`config.mk`:
```
export PLATFORM = ihp-sg13g2
export DESIGN_NAME = pipeline_stage_reg
export DESIGN_NICKNAME = d
export VERILOG_FILES = /design/src/rtl/pipeline_stage_reg.sv
export SDC_FILE = /design/constraint.sdc
export NUM_CORES = 1
export LEC_CHECK = 0
export ABC_AREA = 1
export BUFFER_PORTS_ARGS = -buffer_cell sg13g2_buf_2
export CAP_MARGIN = 20
export CORE_MARGIN = 18
export CORE_UTILIZATION = 49
export DETAILED_ROUTE_END_ITERATION = 8
export PLACE_DENSITY = 0.83
export SETUP_SLACK_MARGIN = 0.5
export SYNTH_ARGS = -nofsm -noshare
export SYNTH_HDL_FRONTEND = slang
export SYNTH_SLANG_ARGS = --single-unit
```
`constraint.sdc`:
```
create_clock -name clock -period 7.6 [get_ports clock]
set_input_delay 0.76 -clock clock [delete_from_list [all_inputs] [get_ports clock]]
set_output_delay 0.76 -clock clock [all_outputs]
set_load 0.02 [all_outputs]
```
`src/rtl/pipeline_stage_reg.sv`:
```
// Pipeline stage register with valid/ready handshake, a 2-entry skid buffer,
// flush-to-bubble squashing, tag sideband and saturating stall/bubble counters.
// Main entry M drives the outputs. Skid entry S catches the one beat accepted
// while M is stalled. Invalid entries always hold zero contents, so the outputs
// read as a NOP bubble whenever out_valid is low.
module pipeline_stage_reg #(
    parameter int unsigned DATA_W = 32,
    parameter int unsigned NUM_CH = 4,
    parameter int unsigned TAG_W  = 8,
    parameter int unsigned CNT_W  = 16
) (
    input  logic                     clock,
    input  logic                     reset,
    input  logic                     in_valid,
    output logic                     in_ready,
    input  logic [NUM_CH*DATA_W-1:0] in_data,
    input  logic [TAG_W-1:0]         in_tag,
    input  logic                     flush,
    output logic                     out_valid,
    input  logic                     out_ready,
    output logic [NUM_CH*DATA_W-1:0] out_data,
    output logic [TAG_W-1:0]         out_tag,
    output logic [CNT_W-1:0]         stall_count,
    output logic [CNT_W-1:0]         bubble_count
);

    localparam int unsigned BUS_W = NUM_CH * DATA_W;

    // Main entry (drives outputs)
    logic             mValid;
    logic [BUS_W-1:0] mData;
    logic [TAG_W-1:0] mTag;

    // Skid entry (overflow while M is stalled)
    logic             sValid;
    logic [BUS_W-1:0] sData;
    logic [TAG_W-1:0] sTag;

    // Next-state values
    logic             mValidNxt;
    logic [BUS_W-1:0] mDataNxt;
    logic [TAG_W-1:0] mTagNxt;
    logic             sValidNxt;
    logic [BUS_W-1:0] sDataNxt;
    logic [TAG_W-1:0] sTagNxt;

    logic accept;
    logic deliver;
    logic stallCond;
    logic bubbleCond;

    logic [CNT_W-1:0] stallCnt;
    logic [CNT_W-1:0] bubbleCnt;

    // in_ready depends only on the skid flop, never on out_ready
    assign in_ready  = ~sValid;
    assign accept    = in_valid & ~sValid;
    assign deliver   = mValid & out_ready;

    assign out_valid = mValid;
    assign out_data  = mData;
    assign out_tag   = mTag;

    assign stallCond  = mValid & ~out_ready;
    assign bubbleCond = ~mValid & out_ready;

    assign stall_count  = stallCnt;
    assign bubble_count = bubbleCnt;

    // Entry next-state: flush first, then deliver, then accept
    always_comb begin
        mValidNxt = mValid;
        mDataNxt  = mData;
        mTagNxt   = mTag;
        sValidNxt = sValid;
        sDataNxt  = sData;
        sTagNxt   = sTag;

        if (flush) begin
            mValidNxt = 1'b0;
            mDataNxt  = '0;
            mTagNxt   = '0;
            sValidNxt = 1'b0;
            sDataNxt  = '0;
            sTagNxt   = '0;
        end else if (deliver) begin
            if (sValid) begin
                // Skid drains into main; accept cannot coincide (in_ready=0)
                mValidNxt = 1'b1;
                mDataNxt  = sData;
                mTagNxt   = sTag;
                sValidNxt = 1'b0;
                sDataNxt  = '0;
                sTagNxt   = '0;
            end else if (accept) begin
                mValidNxt = 1'b1;
                mDataNxt  = in_data;
                mTagNxt   = in_tag;
            end else begin
                mValidNxt = 1'b0;
                mDataNxt  = '0;
                mTagNxt   = '0;
            end
        end else if (accept) begin
            if (mValid) begin
                sValidNxt = 1'b1;
                sDataNxt  = in_data;
                sTagNxt   = in_tag;
            end else begin
                mValidNxt = 1'b1;
                mDataNxt  = in_data;
                mTagNxt   = in_tag;
            end
        end
    end

    // Entry registers
    always_ff @(posedge clock or posedge reset) begin
        if (reset) begin
            mValid <= 1'b0;
            mData  <= '0;
            mTag   <= '0;
            sValid <= 1'b0;
            sData  <= '0;
            sTag   <= '0;
        end else begin
            mValid <= mValidNxt;
            mData  <= mDataNxt;
            mTag   <= mTagNxt;
            sValid <= sValidNxt;
            sData  <= sDataNxt;
            sTag   <= sTagNxt;
        end
    end

    // Saturating stall counter
    always_ff @(posedge clock or posedge reset) begin
        if (reset) begin
            stallCnt <= '0;
        end else if (stallCond && (stallCnt != '1)) begin
            stallCnt <= stallCnt + CNT_W'(1);
        end
    end

    // Saturating bubble counter
    always_ff @(posedge clock or posedge reset) begin
        if (reset) begin
            bubbleCnt <= '0;
        end else if (bubbleCond && (bubbleCnt != '1)) begin
            bubbleCnt <= bubbleCnt + CNT_W'(1);
        end
    end

endmodule
```
==> flow_summary.yaml, run 1 <==
outcome:
  outcome: "finished, final reports clean"
clocking:
  clk_path_buf_depth: 3
  h-tree-depth: 3
  clk_pin_slew_ps: 30
  tritoncts: "done"
  cts_hold_buffers: 0
  clock_latency_ps: 300
  cts.root.buffer_cell: "buf_8"
  numCtsBuffers: 48
  cts_setup_buffers: 0
  clock_sinks: 306
  ctsResizeCount: 0
synth:
  ys_ff_latch: 306
  yosysSeqAreaShare_pct: 62.4
  synth_nets: 1530
  synth_commonest_cells: "306 x dfrbpq_1, 301 x o21ai_1, 252 x nand2_1"
  syn_inst: 1389
  yosys.area.top_type: "dfrbpq_1"
  synth_cell_types: 22
  netlist_area_mm2: 0.0240
  ys.flop_type: "dfrbpq_1"
  synth_top_area_share_pct: 62.4
  synth.area.top_cells: "dfrbpq_1 62%, o21ai_1 11%, nand2_1 7.6%"
  yosys.cell_count.top_type: "dfrbpq_1"
  synth_warnings: 1
  syn_avg_cell_area_um2: 17.3
sta:
  slew_headroom_pct: 88.5
  post-route-period-util_pct: 33.9
  fin_worst_skew_ps: 5.39
  tightest_slew_ps: 288
  rsz0062_at_grt: "no"
  fmax_ghz: 0.388
  fin_hold_ws_ps: 289
  setup_viol: 0
  final.setup.tns_ps: 0
  hold_violations: 0
  final-max-slew-violation-count: 0
  fin_crit_ps: 2580
  drv_fanout: 0
route:
  drtIter0Drc: 726
  vias: 11600
  finalWirelength_um: 54400
  highest_layer: "Metal4"
  dr.pass1.iters: 5
  vias_per_cell: 6.33
  routed-wl-metal3_um: 24400
  final_antenna_net_count: 0
  drc: 0
  wl_metal4_um: 1770
  routedWlPerCell_um: 29.6
  drt-metal2-wl_um: 28300
finish:
  layout.cells.non_filler: 1840
  diodes: 0
  layout-drive-gt1-share_pct: 20.1
  postLayoutCellArea_mm2: 0.0295
  area_growth_pct: 22.8
  final_net_count: 1981
  nFillCells: 2364
placement:
  placed_cell_area_mm2: 0.0274
  gp_congestion: 0.575
  hpwl_um: 42800
  port-buffer-count: 310
  dp_cells: 1790
setup_path:
  cp-start-kind: "input port"
  path_class: "in -> reg"
  cp.required_ps: 7770
  worst_setup_path_end_kind: "flip-flop"
  critPathArrivalTime_ps: 2740
  cp_max_fo: 8
global_routing:
  grt.overflow.total: 0
  grt_usage_pct: 10.6
  grt_max_degree: 9
  grt_pass1_vias: 11700
  antenna_found_initial: 0
  grt_pass1_wl_um: 83700
pwr:
  p_total_mw: 4.40
  p_per_area_mw_per_mm2: 149
  p_leak_nw: 1390
  vdd_drop_max_v: 0.00362
hold_path:
  hp-class: "reg -> reg"
floorplanning:
  start_util_pct: 49.6
  rows: 58
  die_h_um: 257
  design.die.area_mm2: 0.0663
  fp.coreArea_mm2: 0.0484
  nWellTaps: 0
  die_w_um: 257
  ios: 311
job:
  maxCapViolCount: 0
## final timing paths
path	from	endpoint	slack [ps]	depth (start not counted)
setup / recovery	out_ready	out_data[61]	5020	12
hold / removal	out_data[33]	out_data[33]	290	2
setup reg to reg	out_valid	out_data[61]	5340	11
hold reg to reg	out_data[33]	out_data[33]	290	2
max in group asynchronous	reset	out_data[39]	5300	8
min in group asynchronous	reset	out_data[123]	770	2
## layout by cell type, fill, tap and decap left out, drive strengths merged
master	count
a22oi	137
buf	553
a21oi	4
nand3	66
dfrbpq	306
nor3	10
nand4	2
inv	164
nor2	14
and2	1
xnor2	16
nand2b	7
nand2	254
o21ai	301
xor2	3
nor2b	2
## cells by family (layout without fill, tap and decap cells)
kind of cell	after synthesis	count (layout)	synth area share [%]
AND/OR/NAND/NOR	356	356	11.7
AO/OA/AOI/OAI	442	442	17.7
buffers and inverters	266	717	7.10
flip-flops	306	306	62.4
XOR/XNOR	19	19	1.15
## registers in the layout, summed over array words and instances (netlist names)
| register | count |
|---|---|
| out_data | 128 |
| sData | 128 |
| bubble_count | 16 |
| stall_count | 16 |
| out_tag | 8 |
| sTag | 8 |
| out_valid | 1 |
| sValid | 1 |
## metal layers
metal	track usage (%)	up-vias
Metal1	-	5822
Metal2	26.3	5540
Metal3	16.8	286
Metal4	0.0916	0
Metal5	0	-
## final cells by class
cell class / instances / area [um^2] / area share, %
flip-flops and latches: 306 / 15000 / 50.8
multi-input cells: 817 / 7340 / 24.9
repair buffers: 503 / 4210 / 14.3
clock buffers: 50 / 2070 / 7.02
inverters: 164 / 898 / 3.04
## worst max-delay path, stage by stage
cell and delay [ps]:
buf_2 70, nand2_1 70, nor2_1 200, buf_1 210
buf_1 230, buf_1 220, buf_1 190, buf_1 180
buf_1 180, buf_1 190, a22oi_1 130, o21ai_1 120
## per-stage QoR
stage	setup WS, ps	util [%]
2_1_floorplan	1470	-
3_3_place_gp	4930	56.7
3_5_place_dp	4760	56.7
4_1_cts	5090	61.0
5_1_grt	4900	61.0
6_report	5020	61.0
## power by group
group	switching [mW]	internal, mW
Clock	0.457	0.868
Sequential	0.0920	2.48
Combinational	0.324	0.179
Power figures use the tool's default switching activity.
==> run 2: changes to the inputs <==
ABC_AREA = 0   (was 1)
PLACE_DENSITY = 0.86   (was 0.83)
clock period = 2.1 ns   (was 7.6 ns; I/O delays follow)
==> flow_summary.yaml, run 2 <==
clocking:
  cts_hold_buffers: 0
  h-tree-depth: 3
  clk_path_buf_depth: 3
  clock_latency_ps: 300
  cts_setup_buffers: 0
  tritoncts: "done"
  cts.root.buffer_cell: "buf_8"
  clock_sinks: 306
  numCtsBuffers: 48
  clk_pin_slew_ps: 30
global_routing:
  grt_pass1_vias: 11500
  grt_max_degree: 9
  grt.overflow.total: 0
  antenna_found_initial: 0
  grt_pass1_wl_um: 85100
  grt_usage_pct: 10.6
finish:
  most-common-layout-cells: "329 x buf_2, 306 x dfrbpq_1, 231 x nand2_1"
  area_growth_pct: 22.9
  nFillCells: 2349
  layout_commonest_cell: "buf_2"
  register_area_mm2: 0.0150
  final_net_count: 1918
  layout-drive-gt1-share_pct: 22.2
  diodes: 0
  multiInputGateArea_mm2: 0.00794
synth:
  synth_top_area_share_pct: 61.4
  ys_ff_latch: 306
  yosysSeqAreaShare_pct: 61.4
  synthMuxAreaShare_pct: 5.05
  ys.flop_type: "dfrbpq_1"
  netlist_area_mm2: 0.0244
  synth_compound_area_share_pct: 15.2
  synth_xor_area_share_pct: 0.476
  synth_cell_types: 32
  synth_comb_area_leader: "compound AO/OA/AOI/OAI gates"
  synth_commonest_cells: "306 x dfrbpq_1, 231 x nand2_1, 221 x o21ai_1"
  yosys.cell_count.top_type: "dfrbpq_1"
  synth_nets: 1452
  synth_warnings: 1
  yosys.area.top_type: "dfrbpq_1"
  synth_simple_gate_area_share_pct: 11.7
  synth.area.top_cells: "dfrbpq_1 61%, o21ai_1 8.2%, nand2_1 6.9%"
  syn_avg_cell_area_um2: 18.6
  syn_inst: 1311
sta:
  fin_crit_ps: 1530
  tightest_slew_ps: 359
  final.setup.tns_ps: 0
  post-route-period-util_pct: 73.0
  hold_violations: 0
  fin_worst_skew_ps: 5.26
  slew_headroom_pct: 85.7
  setup_viol: 0
  rsz0062_at_grt: "yes"
  final-max-slew-violation-count: 0
  fmax_ghz: 0.652
  drv_fanout: 0
floorplanning:
  design.die.area_mm2: 0.0672
  nWellTaps: 0
  ios: 311
  fp.coreArea_mm2: 0.0488
  die_w_um: 259
  rows: 58
  start_util_pct: 50.0
  die_h_um: 259
outcome:
  outcome: "finished, final reports clean"
route:
  wl_metal4_um: 2520
  finalWirelength_um: 55500
  routed-wl-metal3_um: 23300
  dr.pass1.iters: 5
  vias: 11500
  drc: 0
  drtIter0Drc: 756
  routedWlPerCell_um: 31.2
  final_antenna_net_count: 0
  drt-metal2-wl_um: 29600
  vias_per_cell: 6.47
setup_path:
  path_class: "reg -> reg"
  cp_max_fo: 8
  max_stage_delay_ps: 280
  timing.rr.start: "sValid"
  critPathSlowestCell: "nand3_1"
  worst_setup_path_end_kind: "flip-flop"
  startpoint: "sValid"
  worstPathCellList: "nand2b_1, nand3_1, buf_1, buf_2, buf_1, a22oi_1, o21ai_1"
  cp.required_ps: 2270
  cp-start-kind: "flip-flop"
  critPathArrivalTime_ps: 1700
  cpMostUsedCell: "buf_1"
job:
  maxCapViolCount: 0
pwr:
  vdd_drop_max_v: 0.00737
  p_total_mw: 15.0
  p_leak_nw: 1410
  p_per_area_mw_per_mm2: 500
hold_path:
  hp-class: "in -> reg"
  min_from: "flush"
placement:
  hpwl_um: 43500
  gp_congestion: 0.579
  port-buffer-count: 310
==> run 2: cell count changes after synthesis, sizes merged, moves of 23 or more <==
cell / before / now
and2: 1 / 66
inv: 164 / 92
mux2: 0 / 68
nand2: 254 / 231
nand3: 66 / 9
o21ai: 301 / 221
==> run 2: cell type report <==
class                      instances  area share [%]
clock buffer                      50            6.91
inverter                          92            1.71
sequential                       306            50.0
multi-input combinational        812            26.5
timing repair buffer             517            14.9
==> run 2: cells by family after synthesis <==
kind of cell    Yosys count
buf+inv                 193
compound gates          380
mux                      68
simple gates            356
xor+xnor                  8
flops                   306
==> run 2: where the power goes <==
| part | total, mW | internal (mW) | switching, mW |
|---|---|---|---|
| registers | 8.76 | 8.53 | 0.238 |
| logic | 1.43 | 0.575 | 0.855 |
| clock network | 4.81 | 3.14 | 1.66 |
| total | 15.0 | 12.2 | 2.76 |
==> run 2: worst max-delay path, delay by kind of cell, from the launching register on <==
| kind | cells | cell delay, ps |
|---|---|---|
| DFF | 1 | 250 |
| and+or+nand+nor | 2 | 430 |
| AOI/OAI and AO/OA | 2 | 220 |
| buffers and inverters | 3 | 500 |
==> run 2: through the flow <==
| step | hold WS, ps | area [um^2] | instances | util (%) | setup slack, ps |
|---|---|---|---|---|---|
| after global routing | 31.6 | 30000 | 1777 | 61.4 | 497 |
| after CTS | 26.1 | 30000 | 1777 | 61.4 | 523 |
| after floorplan | 277 | 24400 | 1311 | - | 898 |
| after detailed placement | 276 | 27900 | 1727 | 57.2 | 448 |
| after global placement | 272 | 27900 | 1725 | 57.1 | 507 |
| final | 69.3 | 30000 | 1777 | 61.4 | 567 |
==> run 2: timing repair <==
action / 4_1_cts / 5_1_grt
hold endpoints to repair: 0 / 0
endpoints found under the setup margin: 0 / 35
gates resized for setup: 0 / 3
==> run 2: path summary, 6_finish.rpt <==
kind                                 end  slack [ps]  cells after the start
max                           out_tag[5]         570                      7
min reg2reg                 out_data[86]         280                      2
max in group asynchronous   out_data[14]        1190                      5
min in group asynchronous  out_data[125]         330                      3
max reg2reg                   out_tag[5]         570                      7
min                            out_valid          70                      2
==> run 2: layer usage <==
layer	global-route usage, %	part of all wire, %	vias up
Metal3	15.7	42	424
Metal2	27.5	53	5408
Metal1	-	-	5669
Metal5	0	0	-
Metal4	0.312	4.5	0
